==> src/rtl/alarm_tone_pkg.sv <==
// Shared types, tone table and small helpers for the alarm tone scheduler.
// The table is sized for exactly four requesters.
package alarm_tone_pkg;

  typedef enum logic [1:0] {
    IDLE   = 2'd0,
    PLAY_A = 2'd1,
    PLAY_B = 2'd2,
    GAP    = 2'd3
  } state_e;

  localparam int REQ_COUNT = 4;

  localparam int unsigned BASE_HP_A [REQ_COUNT] = '{3, 4, 6, 2};
  localparam int unsigned BASE_HP_B [REQ_COUNT] = '{5, 7, 6, 9};

  // Half-period in clk cycles for an owner/phase; caller truncates to its counter width.
  function automatic int unsigned half_period(input logic [1:0]  idx,
                                              input logic        phase_b,
                                              input int unsigned scale);
    int unsigned base;
    base = phase_b ? BASE_HP_B[idx] : BASE_HP_A[idx];
    return base * scale;
  endfunction

  function automatic logic [REQ_COUNT-1:0] lowest_set(input logic [REQ_COUNT-1:0] v);
    logic [REQ_COUNT-1:0] r;
    r = '0;
    for (int i = REQ_COUNT - 1; i >= 0; i--) begin
      if (v[i]) begin
        r    = '0;
        r[i] = 1'b1;
      end
    end
    return r;
  endfunction

  function automatic logic [1:0] onehot_idx(input logic [REQ_COUNT-1:0] oh);
    logic [1:0] idx;
    idx = '0;
    for (int i = REQ_COUNT - 1; i >= 0; i--) begin
      if (oh[i]) idx = 2'(i);
    end
    return idx;
  endfunction

endpackage

==> src/rtl/tone_half_period_gen.sv <==
// Half-period down-counter driving a square-wave speaker flop.
// load_i reloads the counter without touching the speaker unless clear_i is also set.
module tone_half_period_gen #(
  parameter int HP_W = 20
) (
  input  logic            clk,
  input  logic            reset_n,
  input  logic            load_i,
  input  logic            clear_i,
  input  logic            en_i,
  input  logic [HP_W-1:0] half_period_i,
  output logic            speaker_o
);

  localparam logic [HP_W-1:0] HP_ONE = HP_W'(1);

  logic [HP_W-1:0] cnt_q, cnt_d;
  logic            spk_q, spk_d;

  always_comb begin
    cnt_d = cnt_q;
    spk_d = spk_q;
    if (load_i) begin
      cnt_d = half_period_i - HP_ONE;
      if (clear_i) spk_d = 1'b0;
    end else if (clear_i) begin
      cnt_d = '0;
      spk_d = 1'b0;
    end else if (en_i) begin
      if (cnt_q == '0) begin
        spk_d = ~spk_q;
        cnt_d = half_period_i - HP_ONE;
      end else begin
        cnt_d = cnt_q - HP_ONE;
      end
    end
  end

  always_ff @(posedge clk or negedge reset_n) begin
    if (!reset_n) begin
      cnt_q <= '0;
      spk_q <= 1'b0;
    end else begin
      cnt_q <= cnt_d;
      spk_q <= spk_d;
    end
  end

  assign speaker_o = spk_q;

endmodule

==> src/rtl/alarm_tone_scheduler.sv <==
// Fixed-priority arbiter sharing one speaker between four two-tone sirens, with a gap between owners.
// Define ALARM_TONE_PREEMPT_EN to let a higher-priority request take over mid-play without a gap.
module alarm_tone_scheduler
  import alarm_tone_pkg::*;
#(
  parameter int NUM_REQ      = REQ_COUNT,
  parameter int DWELL_CYCLES = 13500000,
  parameter int GAP_CYCLES   = 2700000,
  parameter int TONE_SCALE   = 100,
  parameter int HP_W         = 20
) (
  input  logic               clk,
  input  logic               reset_n,
  input  logic [NUM_REQ-1:0] req,
  output logic [NUM_REQ-1:0] grant,
  output logic               busy,
  output logic               tone_b,
  output logic               speaker
);

  localparam int DW_W = ($clog2(DWELL_CYCLES) < 1) ? 1 : $clog2(DWELL_CYCLES);
  localparam int GP_W = ($clog2(GAP_CYCLES) < 1) ? 1 : $clog2(GAP_CYCLES);

  localparam logic [DW_W-1:0] DWELL_LOAD = DW_W'(DWELL_CYCLES - 1);
  localparam logic [GP_W-1:0] GAP_LOAD   = GP_W'(GAP_CYCLES - 1);
  localparam logic [DW_W-1:0] DW_ONE     = DW_W'(1);
  localparam logic [GP_W-1:0] GP_ONE     = GP_W'(1);

  state_e             state_q, state_d;
  logic [NUM_REQ-1:0] grant_q, grant_d;
  logic               tone_b_q, tone_b_d;
  logic [DW_W-1:0]    dwell_q, dwell_d;
  logic [GP_W-1:0]    gap_q, gap_d;

  logic [NUM_REQ-1:0] winner;
  logic               tone_load, tone_clear, tone_en;
  logic [1:0]         hp_owner;
  logic               hp_phase;
  logic [HP_W-1:0]    hp_sel;

  assign winner = lowest_set(req);

  always_comb begin
    state_d    = state_q;
    grant_d    = grant_q;
    tone_b_d   = tone_b_q;
    dwell_d    = dwell_q;
    gap_d      = gap_q;
    tone_load  = 1'b0;
    tone_clear = 1'b0;
    tone_en    = 1'b0;
    hp_owner   = onehot_idx(grant_q);
    hp_phase   = tone_b_q;

    case (state_q)
      IDLE: begin
        if (|req) begin
          grant_d    = winner;
          tone_b_d   = 1'b0;
          dwell_d    = DWELL_LOAD;
          tone_load  = 1'b1;
          tone_clear = 1'b1;
          hp_owner   = onehot_idx(winner);
          hp_phase   = 1'b0;
          state_d    = PLAY_A;
        end
      end

      PLAY_A, PLAY_B: begin
        tone_en = 1'b1;
        if (dwell_q == '0) begin
          // Release is only honoured at a phase boundary so phases always complete.
          if ((req & grant_q) != '0) begin
            state_d   = (state_q == PLAY_A) ? PLAY_B : PLAY_A;
            tone_b_d  = ~tone_b_q;
            dwell_d   = DWELL_LOAD;
            tone_load = 1'b1;
            hp_phase  = ~tone_b_q;
          end else begin
            state_d    = GAP;
            grant_d    = '0;
            tone_b_d   = 1'b0;
            gap_d      = GAP_LOAD;
            tone_clear = 1'b1;
          end
        end else begin
          dwell_d = dwell_q - DW_ONE;
        end
`ifdef ALARM_TONE_PREEMPT_EN
        if ((req & (grant_q - NUM_REQ'(1))) != '0) begin
          state_d    = PLAY_A;
          grant_d    = winner;
          tone_b_d   = 1'b0;
          dwell_d    = DWELL_LOAD;
          tone_load  = 1'b1;
          tone_clear = 1'b1;
          hp_owner   = onehot_idx(winner);
          hp_phase   = 1'b0;
        end
`endif
      end

      GAP: begin
        if (gap_q == '0) state_d = IDLE;
        else             gap_d   = gap_q - GP_ONE;
      end

      default: state_d = IDLE;
    endcase

    hp_sel = HP_W'(half_period(hp_owner, hp_phase, TONE_SCALE));
  end

  always_ff @(posedge clk or negedge reset_n) begin
    if (!reset_n) begin
      state_q  <= IDLE;
      grant_q  <= '0;
      tone_b_q <= 1'b0;
      dwell_q  <= '0;
      gap_q    <= '0;
    end else begin
      state_q  <= state_d;
      grant_q  <= grant_d;
      tone_b_q <= tone_b_d;
      dwell_q  <= dwell_d;
      gap_q    <= gap_d;
    end
  end

  tone_half_period_gen #(
    .HP_W(HP_W)
  ) u_tone (
    .clk          (clk),
    .reset_n      (reset_n),
    .load_i       (tone_load),
    .clear_i      (tone_clear),
    .en_i         (tone_en),
    .half_period_i(hp_sel),
    .speaker_o    (speaker)
  );

  assign grant  = grant_q;
  assign busy   = (state_q != IDLE);
  assign tone_b = tone_b_q;

endmodule
==> config.mk <==
export PLATFORM = asap7
export DESIGN_NAME = alarm_tone_scheduler
export DESIGN_NICKNAME = d
export VERILOG_FILES = /design/src/rtl/alarm_tone_pkg.sv /design/src/rtl/tone_half_period_gen.sv /design/src/rtl/alarm_tone_scheduler.sv
export SDC_FILE = /design/constraint.sdc
export NUM_CORES = 1
export LEC_CHECK = 0
export BUFFER_PORTS_ARGS = -buffer_cell BUFx4_ASAP7_75t_R
export CAP_MARGIN = 40
export CORE_ASPECT_RATIO = 0.5
export CORE_MARGIN = 1
export CORE_UTILIZATION = 40
export CORNER = WC
export CTS_BUF_LIST = BUFx16f_ASAP7_75t_R
export DETAILED_ROUTE_END_ITERATION = 10
export PLACE_DENSITY = 0.66
export SLEW_MARGIN = 0
export SYNTH_ARGS = -nofsm -noshare
export SYNTH_HDL_FRONTEND = slang
export SYNTH_SLANG_ARGS = --single-unit
==> constraint.sdc <==
# times in ps, capacitances in fF
create_clock -name clk -period 552 [get_ports clk]
set_input_delay 27.6 -clock clk [delete_from_list [all_inputs] [get_ports clk]]
set_output_delay 27.6 -clock clk [all_outputs]
set_load 1 [all_outputs]
==> asap7_excerpts/config.mk <==
# From asap7/config.mk (excerpt)
# The design's config.mk overrides what is set with ?=.
export DONT_USE_CELLS          = *x1p*_ASAP7* *xp*_ASAP7*
export DONT_USE_CELLS          += SDF* ICG*
export PLACE_DENSITY ?= 0.60
export MIN_ROUTING_LAYER       ?= M2
export MIN_CLK_ROUTING_LAYER   ?= M4
export MAX_ROUTING_LAYER       ?= M7
==> asap7_excerpts/tech.lef <==
# From asap7/lef/asap7_tech_1x_201209.lef (excerpt)
LAYER M1
  TYPE ROUTING ;
  DIRECTION VERTICAL ;
  PITCH 0.036 ;
  WIDTH 0.018 ;
END M1
LAYER M2
  TYPE ROUTING ;
  DIRECTION HORIZONTAL ;
  WIDTH 0.018 ;
  PITCH 0.045 0.036 ;
END M2
LAYER M3
  TYPE ROUTING ;
  DIRECTION VERTICAL ;
  PITCH 0.036 ;
  WIDTH 0.018 ;
END M3
LAYER M4
  TYPE ROUTING ;
  DIRECTION HORIZONTAL ;
  PITCH 0.048 ;
  WIDTH 0.024 ;
END M4
LAYER M5
  TYPE ROUTING ;
  DIRECTION VERTICAL ;
  PITCH 0.048 ;
  WIDTH 0.024 ;
END M5
LAYER M6
  TYPE ROUTING ;
  DIRECTION HORIZONTAL ;
  PITCH 0.064 ;
  WIDTH 0.032 ;
END M6
LAYER M7
  TYPE ROUTING ;
  DIRECTION VERTICAL ;
  PITCH 0.064 ;
  WIDTH 0.032 ;
  TYPE ROUTING ;
  DIRECTION VERTICAL ;
END M7
# From asap7/lef/asap7sc7p5t_28_R_1x_220121a.lef (excerpt)
SITE asap7sc7p5t
  CLASS CORE ;
  SIZE 0.054 BY 0.270 ;
END asap7sc7p5t
==> asap7_excerpts/setRC.tcl <==
# From asap7/setRC.tcl (excerpt)
# kohm/um and fF/um, for estimates until the routed wires are extracted.
set_layer_rc -layer M2 -resistance 4.62311E-02 -capacitance 1.84542E-01
set_layer_rc -layer M3 -resistance 3.63251E-02 -capacitance 1.53955E-01
set_layer_rc -layer M4 -resistance 2.03083E-02 -capacitance 1.89434E-01
set_layer_rc -layer M5 -resistance 1.93005E-02 -capacitance 1.71593E-01
set_layer_rc -layer M6 -resistance 1.18619E-02 -capacitance 1.76146E-01
set_layer_rc -layer M7 -resistance 1.25311E-02 -capacitance 1.47030E-01
set_wire_rc -signal -resistance 3.23151E-02 -capacitance 1.73323E-01
set_wire_rc -clock -resistance 5.13971E-02 -capacitance 1.44549E-01
==> asap7_excerpts/cells.lib <==
/* Excerpt of the cell library that the flow read, with its values unchanged. Cells: for some kinds
   of gate, the type with the most total area after synthesis of run 1. It also covers part of the
   worst setup path after synthesis of run 1. Delay tables are given for some arcs of that path. The
   other tables are samples, cut to their first index points. Units and nominal conditions, the same
   in each file, are given once. Everything else is left out. */
/* asap7/lib/NLDM/asap7sc7p5t_SEQ_RVT_SS_nldm_220123.lib */
library (asap7sc7p5t_SEQ_RVT_SS_nldm_220123) {
  delay_model : table_lookup;
  capacitive_load_unit (1,ff);
  leakage_power_unit : "1pW";
  time_unit : "1ps";
  voltage_unit : "1V";
  input_threshold_pct_fall : 50;
  input_threshold_pct_rise : 50;
  nom_temperature : 100;
  nom_voltage : 0.63;
  output_threshold_pct_fall : 50;
  output_threshold_pct_rise : 50;
  slew_lower_threshold_pct_fall : 10;
  slew_lower_threshold_pct_rise : 10;
  slew_upper_threshold_pct_fall : 90;
  slew_upper_threshold_pct_rise : 90;
  operating_conditions (PVT_0P63V_100C) {
    process : 1;
    temperature : 100;
    voltage : 0.63;
  }
  lu_table_template (delay_template_7x7) {
    variable_1 : input_net_transition;
    variable_2 : total_output_net_capacitance;
  }
  power_lut_template (passive_power_template_7x1) {
    variable_1 : input_transition_time;
  }
  cell (DFFASRHQNx1_ASAP7_75t_R) {
    area : 0.37908;
    leakage_power () {
      value : 4004.39;
    }
    pin (QN) {
      direction : output;
      function : "IQN";
      max_capacitance : 46.08;
      timing () {
        related_pin : "CLK";
        timing_sense : non_unate;
        timing_type : rising_edge;
        cell_rise (delay_template_7x7) {
          index_1 ("5, 10, 20, 40, 80, 160, 320");
          index_2 ("0.72, 1.44, 2.88, 5.76, 11.52, 23.04, 46.08");
          values ( \
            "75.4111, 83.5419, 97.0244, 119.339, 158.132, 232.379, 380.235", \
            "77.2531, 85.3986, 98.8772, 121.191, 159.987, 234.236, 382.081", \
            "80.9714, 89.1247, 102.605, 124.919, 163.711, 237.961, 385.814", \
            "87.9139, 96.0466, 109.524, 131.846, 170.7, 245.036, 392.446", \
            "98.813, 106.946, 120.426, 142.748, 181.592, 255.913, 403.476", \
            "114.235, 122.371, 135.837, 158.144, 196.988, 271.286, 418.959", \
            "135.732, 143.872, 157.338, 179.663, 218.5, 292.651, 440.443" \
          );
        }
      }
    }
    pin (CLK) {
      direction : input;
      capacitance : 0.433982;
      internal_power () {
        when : "(!D * !RESETN * !SETN * !QN)";
        rise_power (passive_power_template_7x1) {
          index_1 ("5, 10");
          values ( \
            "0.212268, 0.210696" \
          );
        }
      }
    }
    pin (D) {
      direction : input;
      capacitance : 0.527811;
    }
    pin (RESETN) {
      direction : input;
      capacitance : 0.704025;
    }
    pin (SETN) {
      direction : input;
      capacitance : 1.02641;
    }
    ff (IQN,IQNN) {
      clear : "!SETN";
      clocked_on : "CLK";
      next_state : "!D";
      preset : "!RESETN";
    }
  }
}
/* asap7/lib/NLDM/asap7sc7p5t_SIMPLE_RVT_SS_nldm_211120.lib.gz */
library (asap7sc7p5t_SIMPLE_RVT_SS_nldm_211120) {
  lu_table_template (delay_template_7x7_x1) {
    variable_1 : input_net_transition;
    variable_2 : total_output_net_capacitance;
  }
  cell (AND3x1_ASAP7_75t_R) {
    area : 0.08748;
    leakage_power () {
      value : 1507.8;
    }
    pin (Y) {
      direction : output;
      function : "(A * B * C)";
      max_capacitance : 46.08;
      timing () {
        related_pin : "C";
        timing_sense : positive_unate;
        timing_type : combinational;
        cell_rise (delay_template_7x7_x1) {
          index_1 ("5, 10, 20, 40, 80, 160, 320");
          index_2 ("0.72, 1.44, 2.88, 5.76, 11.52, 23.04, 46.08");
          values ( \
            "34.1671, 40.0659, 50.325, 69.287, 106.292, 179.949, 327.05", \
            "35.3801, 41.2775, 51.5243, 70.4893, 107.495, 181.143, 328.236", \
            "37.4584, 43.3285, 53.571, 72.5493, 109.565, 183.218, 330.315", \
            "41.2338, 47.1267, 57.3482, 76.3289, 113.352, 187.009, 334.128", \
            "47.3412, 53.3992, 63.8947, 83.0765, 120.132, 193.68, 340.797", \
            "56.6691, 63.0106, 73.7099, 93.0475, 130.483, 204.179, 351.303", \
            "70.0145, 76.8904, 88.2058, 107.824, 145.312, 219.354, 366.719" \
          );
        }
      }
    }
    pin (A) {
      direction : input;
      capacitance : 0.548668;
    }
    pin (B) {
      direction : input;
      capacitance : 0.511133;
    }
    pin (C) {
      direction : input;
      capacitance : 0.510343;
    }
  }
  cell (XNOR2x2_ASAP7_75t_R) {
    area : 0.16038;
    leakage_power () {
      value : 3279.96;
    }
    pin (Y) {
      direction : output;
      function : "(A * B) + (!A * !B)";
      max_capacitance : 92.16;
    }
    pin (A) {
      direction : input;
      capacitance : 0.902191;
    }
    pin (B) {
      direction : input;
      capacitance : 0.858791;
    }
  }
}
# After elaboration in Yosys (flattened, before gate mapping)
# Cells that the tools add are included.
# word_totals
ff_bits	74
in_bits	6
output_inout_bits	7
word_cells	109
# op_classes
add_sub_neg	4
multipliers	1
magnitude_cmp	1
n_eq_ne	10
muxes	63
bitwise_logic	4
n_reduce_logical	19
# op_table
operator	count
$mux 32	5
$bmux 32 s2	2
$mux 20	4
$mux 24	3
$mux 22	3
$pmux 24 s2	1
$pmux 22 s2	1
$sub 20x1->20 const B	2
$mul 32x5->18 const B	1
$mux 2	15
$mux 4	7
$logic_not 24->1	1
$sub 24x1->24 const B	1
$logic_not 22->1	1
$sub 22x1->22 const B	1
$logic_not 20->1	1
$mux 1	16
$ne 2x2->1 const B	5
$reduce_bool 2->1	5
$reduce_and 3->1	3
$pmux 1 s2	4
$pmux 4 s2	1
$reduce_and 4->1	2
$pmux 2 s3	1
14 further kinds	16

# Logic depth before layout (Yosys ltp)
# Gate-level depths: netlist of run 1.
# depth
depth_word	21
depth_mapped	11
ltp_nobuf	7

# Modules after synthesis
# From an unflattened synthesis of run 1, not the netlist that was laid out.
# hier_totals
cells_unflattened	574
hier_area_um2	78.163
# by_module_without_submodules
module	n_inst	cells_per_inst	area_each_um2	seq_area_each_um2
alarm_tone_scheduler	1	368	50.578	20.091
tone_half_period_gen	1	206	27.585	7.961

# Worst setup path after synthesis of run 1
# OpenSTA, ideal clock, no wires.
# synth_path
path_kind	reg-to-reg
startpoint	reg u_tone.cnt_q[0]
endpoint	reg u_tone.cnt_q[17]
setup_time_ps	33.2
arrival_time_ps	470.6
required_ps	518.8
setup_slack_ps	48.2
stages_incl_launch_ff	9
n_path_buf	1
period_less_slack_ps	503.8
cell_sequence	DFFASRHQNx1 -> AND4x1 -> AND4x1 -> AND2x4 -> AND3x1 -> BUFx3 -> AND3x2 -> XNOR2x1 -> AND2x4
# synth_between
elab_chain_cells	5
word_cells_on_any_way	6
classes_between	1 x add/sub; 4 x mux; 1 x reduce/logical
# synth_lines
element	line	text
from (decl)	tone_half_period_gen.sv:17	logic [HP_W-1:0] cnt_q, cnt_d;
from (signal assigned)	tone_half_period_gen.sv:44	cnt_q <= cnt_d;
$sub 20x1->20 or $logic_not 20->1 (tied branches)	tone_half_period_gen.sv:34, tone_half_period_gen.sv:30	
$mux 20 *	tone_half_period_gen.sv:30	if (cnt_q == '0) begin
$mux 20 *	tone_half_period_gen.sv:29	end else if (en_i) begin
$mux 20 *	tone_half_period_gen.sv:26	end else if (clear_i) begin
$mux 20 *	tone_half_period_gen.sv:23	if (load_i) begin
# Mark *: on every way between the ends. The rest lies on a longest branch, timed or not. The select of a mux whose other input is x is not followed.
# A chain may end at the register's enable or synchronous reset.

# Worst setup path after layout of run 1
# layout_path
startpoint	reg dwell_q[13]
endpoint	reg grant_q[3] (netlist: grant[3])
# layout_between
elab_chain_cells	3
# layout_lines
element	line	text
from (decl)	alarm_tone_scheduler.sv:32	logic [DW_W-1:0] dwell_q, dwell_d;
from (signal assigned)	alarm_tone_scheduler.sv:125	dwell_q <= dwell_d;
$logic_not 24->1	alarm_tone_scheduler.sv:71	if (dwell_q == '0) begin
$ne 2x2->1 (no line)	--	
$reduce_and 4->1 (no line)	--	
to (signal assigned)	alarm_tone_scheduler.sv:123	grant_q <= grant_d;
to (decl)	alarm_tone_scheduler.sv:30	logic [NUM_REQ-1:0] grant_q, grant_d;
# Every way passes these cells.

# The excerpt's cells in the synthesized netlist of run 1
# synth_cells_by_type
cell_type	count	area_um2
DFFASRHQNx1	74	28.052
XNOR2x2	20	3.208
AND3x1	35	3.062
types not in the excerpt (38)	328	33.753
all cells	457	68.074

# Slew, load and delay along the worst setup path after synthesis of run 1
# OpenSTA, ideal clock, no wires.
# synth_launch
path_kind	reg-to-reg
launch_clk_at_ps	0.0
# synth_arcs
cell_type	arc	edge_in_out	input_slew_ps	fanout	load_fF	cell_delay_ps
DFFASRHQNx1	CLK -> QN	rise -> rise	0.0	6	3.95	103.5
AND4x1	A -> Y	rise -> rise	76.5	5	2.52	72.3
AND4x1	C -> Y	rise -> rise	48.9	4	2.38	65.1
AND2x4	B -> Y	rise -> rise	46.6	5	3.77	41.1
AND3x1	C -> Y	rise -> rise	22.0	1	0.59	36.8
BUFx3	A -> Y	rise -> rise	19.3	8	5.59	36.9
AND3x2	C -> Y	rise -> rise	32.6	2	1.90	49.3
XNOR2x1	B -> Y	rise -> rise	26.6	1	0.91	34.2
AND2x4	B -> Y	rise -> rise	34.3	1	0.53	31.5
# synth_path_end
arrival_time_ps	470.6
required_ps	518.8
setup_slack_ps	48.2

==> results of run 1 <==
==> sequential cells by signal (all words and copies together) (netlist names) <==
signal / flops
tone_b: 1
grant: 4
u_tone.speaker_o: 1
u_tone.cnt_q: 20
state_q: 2
gap_q: 22
dwell_q: 24
==> per-stage QoR <==
stage / setup slack (ps) / hold WS (ps) / cells / power, W / instance area [um^2]
floorplan: 48.2 / -0.648 / 530 / 0.000104 / 71.3
global placement: 28.3 / 82.7 / 616 / 0.000108 / 74.3
detailed placement: 24.5 / 82.7 / 616 / 0.000108 / 74.3
CTS: 19.4 / 20.8 / 631 / 0.000251 / 77.6
global route: 3.40 / 22.2 / 631 / 0.000256 / 77.6
finish: 16.0 / 12.7 / 631 / 0.000250 / 77.6
==> cell families (layout without fill, tap and decap cells) <==
logic type             Yosys count  after routing  share of synthesized area, %
AO/OA/AOI/OAI                  124            124                          20.4
XOR/XNOR                        34             34                          8.22
buffers and inverters           59             94                          6.13
flip-flops                      74             74                          41.2
other                            1             74                        0.0643
AND/OR/NAND/NOR                165            165                          24.0
==> critical path, delay by kind of cell, from the launching register on <==
family | cells | cell delay [ps]
AND/OR/NAND/NOR | 6 | 372
flip-flops | 1 | 103
AO/OA/AOI/OAI | 1 | 26
==> how the worst max path moves through the flow <==
stage,to,depth (start not counted)
3_5_place_dp,grant[3],7
2_1_floorplan,u_tone.cnt_q[17],8
6_report,grant[3],7
4_1_cts,grant[3],7
3_3_place_gp,gap_q[8],7
5_1_grt,grant[3],7
==> power by group <==
part	internal [W]	switching [W]
clock network	0.0000901	0.0000530
logic	0.000000874	0.00000605
registers	0.0000985	0
==> cell usage after synthesis (9+ instances only) <==
cell type    number  area (um^2)
DFFASRHQNx1      74         28.1
AND3x1           35         3.06
INVx1            31         1.36
OA21x2           30         3.06
AO21x1           26         2.27
AND2x2           24         2.10
AND4x1           24         2.45
OR2x2            21         1.84
XNOR2x2          20         3.21
AOI21x1          18         2.10
OAI21x1          17         1.98
NAND2x1          14         1.22
NOR2x1           11        0.962
AND5x1           10         1.17
XNOR2x1          10         1.75
BUFx2             9        0.656
BUFx3             9        0.787
BUFx6f            9         1.31
==> layout make-up <==
type                    count  area, um^2  area share, %
multi-input cells         323        35.8           46.1
flip-flops and latches     74        28.1           36.1
repair buffers             47        3.89           5.01
tie cells                  74        3.24           4.17
clock buffers               9        2.89           3.72
well taps                  66        1.92           2.48
inverters                  32        1.41           1.82
clock inverters             6       0.408          0.526
==> routing by layer <==
layer  track usage (%)  routed length, um
M2                16.0                507
M3                13.1                587
M4                1.83                 74
M5                1.21                 17
M6                   0                  0
M7                   0                  0
==> flow_summary_export.csv, run 1 <==
group,metric,value,unit
worst_setup_path,cp_data_required_time,585,ps
timing,setup_viol,0,
worst_setup_path,worst_path_largest_cell_delay,103,ps
timing,fin_crit,536,ps
clock_tree,clock_sinks,74,
timing,finalHoldViolCount,0,
timing,worst_pin_slew,246,ps
logic_synthesis,syn_inst,457,
floorplan,initial_core_util,41.5,%
floorplan,fp.dieW,20.4,um
final_layout,utilization,47.3,%
worst_setup_path,cp_max_fo,7,
worst_setup_path,cpMaxStageDelayCell,"DFFASRHQNx1",
logic_synthesis,synth.ff_latch_count,74,
final_layout,n_fill_cell,822,
route,drtAntennaViolNets,0,
floorplan,io_pins,13,
final_layout,area_growth,14.1,%
worst_setup_path,worstSetupStartpointType,"flop",
logic_synthesis,yosys_warnings,1,
route,drc,0,
hold_path,hold_path_class,"input pin to async pin",
clock_tree,clock-root-buffer,"BUFx16f",
status,status,"finished clean",
clock_tree,clock_latency,66,ps
floorplan,die_area,230,um^2
floorplan,placementRows,33,
global_routing,grt_pass1_vias,4244,
route,post_drt_wl_per_cell,1.88,um
global_routing,grtUsageTotal,6.60,%
worst_setup_path,worstPathCellList,"AND4x1, AND3x1, AND3x2, AND3x2, OR2x2, AND5x1, AO21x2",
final_layout,layout_common_cells,"DFFASRHQNx1 (74), TIEHIx1 (74), AND3x1 (35), BUFx2 (33), INVx1 (31)",
power_and_ir_drop,power_density,3210,mW/mm^2
placement,dp_hpwl,850,um
timing,slew_headroom,23.2,%
worst_setup_path,cp.arrival,569,ps
global_routing,grt_pass1_wl,1.98,mm
route,drtIter0Drc,60,
timing,rsz0062_at_grt,"false",
floorplan,core_area,164,um^2
logic_synthesis,synth.avg_cell_area,0.149,um^2
logic_synthesis,async_flop_share,100,%
final_layout,drive_above_1_share,33.5,%
global_routing,grt_remaining_overflow,0,
clock_tree,cts_tree,"done",
clock_tree,ctsResizeCount,0,
placement,numPortBuffers,12,
worst_setup_path,r2r_slack,16,ps
global_routing,grt_max_degree,65,
worst_setup_path,cp-startpoint,"dwell_q[13]",
route,vias,4636,
final_layout,n_antenna_cell,0,
timing,fmax,1870,MHz
worst_setup_path,critPathMostFrequentCell,"AND3x2",
worst_setup_path,worstSetupPathType,"flop to flop",
timing,clock_skew,5.40,ps
floorplan,dieHeight,11.2,um
power_and_ir_drop,p_leak,990,nW
timing,drv_slew,0,
clock_tree,cts_buffers,9,
logic_synthesis,netlist_area,68.1,um^2
power_and_ir_drop,vdd.ir_drop.worst,1.77,mV
logic_synthesis,yosys_most_used_dff,"DFFASRHQNx1",
clock_tree,clk_pin_slew,17,ps
clock_tree,cts.htree.levels,3,
clock_tree,clockBufferDepth,2,
timing,fin_crit_sh,97.1,%
logic_synthesis,ys_seq_area_share,41.2,%
placement,gp_congestion,0.551,
logic_synthesis,ys_types,41,
job,max_cap_viol_count,0,
worst_setup_path,crit_path_end_kind,"flop",
worst_setup_path,reg2reg_depth,7,
clock_tree,cts_hold_repair.buffers,0,
final_layout,nNetsFinal,567,
clock_tree,postCtsSetupBuffers,0,
route,wl,1.19,mm
worst_setup_path,r2r_end,"grant[3]",
route,firstDrtPassIters,3,
timing,fin_setup_tns,0,ps
worst_setup_path,r2r-start,"dwell_q[13]",
route,via_per_inst,7.35,
Note: power is estimated with default switching activity, not from simulation.
==> inputs of run 2 (changes only) <==
--- a/config.mk
+++ b/config.mk
@@ -7,7 +7,7 @@
 export LEC_CHECK = 0
 export BUFFER_PORTS_ARGS = -buffer_cell BUFx4_ASAP7_75t_R
 export CAP_MARGIN = 40
-export CORE_ASPECT_RATIO = 0.5
+export CORE_ASPECT_RATIO = 2
 export CORE_MARGIN = 1
 export CORE_UTILIZATION = 40
 export CORNER = WC
==> constraint.sdc (replaced) <==
# times in ps, capacitances in fF
create_clock -name clk -period 522 [get_ports clk]
set_input_delay 26.1 -clock clk [delete_from_list [all_inputs] [get_ports clk]]
set_output_delay 26.1 -clock clk [all_outputs]
set_load 1 [all_outputs]
==> flow_summary_export.csv, run 2 (synthesized netlist as in run 1, its figures left out) <==
group,metric,value,unit
timing,fin_crit,508,ps
power_and_ir_drop,vdd.ir_drop.worst,1.74,mV
clock_tree,clk_pin_slew,15,ps
clock_tree,clock-root-buffer,"BUFx16f",
worst_setup_path,cp_data_required_time,554,ps
final_layout,n_antenna_cell,0,
worst_setup_path,reg2reg_depth,9,
final_layout,area_growth,20.4,%
clock_tree,cts.htree.levels,3,
floorplan,die_area,230,um^2
worst_setup_path,critPathTopFamily,"simple AND/OR/NAND/NOR gates",
final_layout,nNetsFinal,594,
placement,dp_hpwl,864,um
final_layout,n_fill_cell,890,
route,wl,1.19,mm
timing,worst_pin_slew,222,ps
final_layout,top_regs,"dwell_q x24, gap_q x22, u_tone.cnt_q x20",
worst_setup_path,cpMaxStageDelayCell,"DFFASRHQNx1",
worst_setup_path,r2r_end,"u_tone.cnt_q[15]",
worst_setup_path,worst_path_largest_cell_delay,109,ps
status,violations,"hold timing",
clock_tree,cts_hold_repair.buffers,0,
timing,setup_viol,0,
timing,drv_slew,0,
global_routing,grt_pass1_vias,4185,
floorplan,initial_core_util,40.4,%
global_routing,grt_pass1_wl,1.95,mm
power_and_ir_drop,power_density,3220,mW/mm^2
timing,whs,-0.926,ps
placement,gp_congestion,0.499,
timing,fmax,1970,MHz
clock_tree,cts_tree,"done",
clock_tree,clock_latency,66,ps
worst_setup_path,cp-startpoint,"state_q[1]",
hold_path,hold_path_class,"input pin to async pin",
clock_tree,clock_sinks,74,
route,drtAntennaViolNets,0,
floorplan,fp.dieW,11.2,um
worst_setup_path,cp_max_fo,17,
floorplan,dieHeight,20.4,um
route,firstDrtPassIters,4,
floorplan,core_area,169,um^2
timing,slew_headroom,30.5,%
clock_tree,clockBufferDepth,2,
job,max_cap_viol_count,0,
worst_setup_path,crit_path_end_kind,"flop",
global_routing,grt_remaining_overflow,0,
worst_setup_path,r2r-start,"state_q[1]",
timing,finalHoldViolCount,1,
route,drtIter0Drc,130,
final_layout,layout_common_cells,"DFFASRHQNx1 (74), TIEHIx1 (74), BUFx2 (54), AND3x1 (34)",
final_layout,largest_reg_flops,24,
route,via_per_inst,6.31,
worst_setup_path,worstSetupPathType,"flop to flop",
worst_setup_path,worstPathCellList,"BUFx2, NAND2x2, OA21x2, BUFx6f, AND2x4, AND3x1, BUFx2, AND3x1, OA21x2",
placement,pre_cts_ws,6.50,ps
timing,fin_crit_sh,97.4,%
clock_tree,cts_buffers,9,
power_and_ir_drop,p_leak,1060,nW
final_layout,top_register,"dwell_q",
floorplan,placementRows,68,
route,post_drt_wl_per_cell,1.63,um
route,drc,0,
timing,fin_ws,13.6,ps
floorplan,io_pins,13,
global_routing,grt_max_degree,56,
final_layout,drive_above_1_share,36.8,%
route,vias,4599,
placement,numPortBuffers,12,
final_layout,utilization,48.6,%
status,status,"finished, violations left",
timing,clock_skew,5.44,ps
global_routing,grtUsageTotal,6.56,%
worst_setup_path,cp.arrival,541,ps
worst_setup_path,worstSetupStartpointType,"flop",
worst_setup_path,r2r_slack,14,ps
worst_setup_path,critPathBufInv,3,
run 2: layout make-up:
class,instances,area [um^2],share of cell area (%)
Clock buffer,9,2.89,3.52
Clock inverter,7,0.452,0.552
Inverter,32,1.41,1.73
Multi-Input combinational cell,324,35.9,43.9
Sequential cell,74,28.1,34.2
Tap cell,136,3.97,4.84
Tie cell,74,3.24,3.95
Timing Repair Buffer,73,6.01,7.33
run 2: repair_timing:
item / CTS / global route
endpoints found under the setup margin: 0 / 6
resized for setup: 0 / 2
setup buffers: 0 / 4
run 2: worst max-delay path by stage:
stage          cells after the start  slack (ps)                to
3_3_place_gp                       8          14          gap_q[6]
5_1_grt                            9        -0.7  u_tone.cnt_q[15]
3_5_place_dp                       8           7          gap_q[6]
2_1_floorplan                      8          18  u_tone.cnt_q[17]
4_1_cts                            8         0.7          gap_q[6]
6_report                           9          14  u_tone.cnt_q[15]
run 2: power by group:
| group | leakage (nW) | switching [W] | internal (W) | total (W) |
|---|---|---|---|---|
| combinational | 782 | 0.00000639 | 0.000000963 | 0.00000813 |
| clock | 69.7 | 0.0000556 | 0.0000954 | 0.000151 |
| sequential | 207 | 0 | 0.000104 | 0.000104 |
run 2: per-layer routing:
layer | up-vias | routed length [um] | track usage (%)
M1 | 1795 | - | -
M5 | 0 | 17 | 1.71
M2 | 2611 | 484 | 15.7
M3 | 179 | 609 | 13.0
M6 | 0 | 0 | 0
M7 | - | 0 | 0
M4 | 14 | 79 | 1.67
run 2: through the flow:
step	setup TNS, ps	area (um^2)	total power, W	std cells
after floorplan	0	71.3	0.000110	530
after global placement	0	78.1	0.000114	708
after detailed placement	0	78.1	0.000114	708
after CTS	0	81.4	0.000266	724
after global routing	-1.35	82.0	0.000270	729
final	0	82.0	0.000264	729
==> inputs of run 3 (changes only) <==
==> constraint.sdc (replaced) <==
# times in ps, capacitances in fF
create_clock -name clk -period 522 [get_ports clk]
set_input_delay 104.4 -clock clk [delete_from_list [all_inputs] [get_ports clk]]
set_output_delay 104.4 -clock clk [all_outputs]
set_load 1 [all_outputs]
==> flow_summary_export.csv, run 3 (synthesized netlist as in run 1, its figures left out) <==
group,metric,value,unit
status,status,"finished clean",
timing,finalHoldViolCount,0,
power_and_ir_drop,power_density,3270,mW/mm^2
power_and_ir_drop,p_leak,1060,nW
route,drc,0,
clock_tree,postCtsSetupBuffers,0,
power_and_ir_drop,vdd.ir_drop.worst,1.99,mV
timing,drv_slew,0,
timing,fin_crit_sh,96.6,%
floorplan,dieHeight,20.4,um
timing,worst_pin_slew,168,ps
final_layout,layout_common_cells,"DFFASRHQNx1 (74), TIEHIx1 (74), BUFx2 (62), AND3x1 (34), INVx1 (32)",
floorplan,placementRows,68,
clock_tree,clock_latency,67,ps
final_layout,fin_cells,734,
clock_tree,cts_buffers,9,
worst_setup_path,cp.arrival,558,ps
global_routing,grt_remaining_overflow,0,
route,drtAntennaViolNets,0,
global_routing,grt_max_degree,47,
clock_tree,clock-root-buffer,"BUFx16f",
clock_tree,cts.htree.levels,3,
global_routing,grtUsageTotal,6.84,%
final_layout,nNetsFinal,599,
placement,dp_hpwl,882,um
worst_setup_path,r2r-start,"dwell_q[3]",
route,firstDrtPassIters,4,
worst_setup_path,cpMaxStageDelayCell,"DFFASRHQNx1",
worst_setup_path,reg2reg_depth,8,
route,wl_m3,609,um
worst_setup_path,cp_data_required_time,576,ps
worst_setup_path,worstPathCellList,"AND4x1, AND4x2, AO21x1, BUFx2, OR2x6, NAND2x1, BUFx6f, AO32x1",
worst_setup_path,r2r_slack,18,ps
timing,slew_headroom,47.5,%
timing,rsz0062_at_grt,"false",
worst_setup_path,r2r_end,"u_tone.cnt_q[4]",
route,post_drt_wl_per_cell,1.62,um
clock_tree,clk_pin_slew,16,ps
floorplan,core_area,169,um^2
worst_setup_path,cp_max_fo,11,
clock_tree,clockBufferDepth,2,
worst_setup_path,worst_path_largest_cell_delay,108,ps
route,wl,1.19,mm
placement,gp_congestion,0.519,
timing,fmax,1980,MHz
route,drtIter0Drc,84,
job,max_cap_viol_count,0,
floorplan,io_pins,13,
timing,whs,76.5,ps
final_layout,largest_reg_flops,24,
floorplan,fp.dieW,11.2,um
route,wirelength_m2,495,um
global_routing,grt_pass1_vias,4332,
timing,fin_crit,504,ps
timing,clock_skew,4.81,ps
worst_setup_path,worstSetupStartpointType,"flop",
floorplan,initial_core_util,40.4,%
global_routing,grt_pass1_wl,2.04,mm
route,vias,4650,
route,via_per_inst,6.34,
worst_setup_path,worstSetupPathType,"flop to flop",
worst_setup_path,critPathBufInv,2,
final_layout,drive_above_1_share,37.1,%
route,wl_m4,64,um
hold_path,hold_path_class,"input pin to async pin",
worst_setup_path,critPathTopFamily,"simple AND/OR/NAND/NOR gates",
clock_tree,cts_tree,"done",
placement,dpl.cell_count,718,
final_layout,top_regs,"dwell_q x24, gap_q x22, u_tone.cnt_q x20",
worst_setup_path,crit_path_end_kind,"flop",
timing,fin_setup_tns,0,ps
final_layout,n_antenna_cell,0,
clock_tree,clock_sinks,74,
floorplan,die_area,230,um^2
final_layout,top_register,"dwell_q",
timing,setup_viol,0,
placement,numPortBuffers,12,
final_layout,area_growth,20.8,%
run 3: metal layers:
metal | part of all wire (%) | up-vias | track usage, %
M7 | 0 | - | 0
M6 | 0 | 0 | 0
M5 | 1.8 | 0 | 2.08
M4 | 5.4 | 15 | 1.66
M3 | 51 | 150 | 13.5
M2 | 42 | 2681 | 16.2
M1 | - | 1804 | -
run 3: layout make-up:
cell class              instances  area, um^2
clock inverters                 7       0.554
multi-input cells             323        35.8
fillers                       883        86.3
repair buffers                 79        6.30
flip-flops and latches         74        28.1
well taps                     136        3.97
clock buffers                   9        2.89
tie cells                      74        3.24
inverters                      32        1.41
run 3: through the flow:
step,cell area (um^2),power (W),setup slack (ps),util (%)
floorplan,71.3,0.000110,18.2,-
global placement,78.8,0.000114,13.4,46.7
detailed placement,78.8,0.000114,10.1,46.7
CTS,82.2,0.000270,4.31,48.8
global route,82.2,0.000276,1.76,48.8
finish,82.2,0.000269,18.0,48.8
run 3: worst reg2reg max path, stage by stage (launching register included):
cell         delay (ps)
DFFASRHQNx1         108
AND4x1               58
AND4x2               63
AO21x1               42
BUFx2                60
OR2x6                52
NAND2x1              22
BUFx6f               41
AO32x1               48
run 3: timing repair:
action / 4_1_cts / 5_1_grt
hold buffers: 0 / 0
gates resized for setup: 0 / 2
endpoints found under the setup margin: 0 / 6
run 3: worst max-delay path by stage:
stage / startpoint / slack, ps / endpoint / depth (start not counted)
2_1_floorplan: u_tone.cnt_q[0] / 18 / u_tone.cnt_q[17] / 8
3_3_place_gp: dwell_q[11] / 13 / gap_q[6] / 8
3_5_place_dp: dwell_q[11] / 10 / gap_q[6] / 8
4_1_cts: dwell_q[11] / 4 / gap_q[6] / 8
5_1_grt: dwell_q[3] / 2 / u_tone.cnt_q[8] / 8
6_report: dwell_q[3] / 18 / u_tone.cnt_q[4] / 8
run 3: where the power goes:
part	internal (W)	total, W	leakage (nW)	switching, W
clock network	0.0000970	0.000156	72.1	0.0000591
logic	0.00000106	0.00000818	783	0.00000634
registers	0.000104	0.000104	207	0
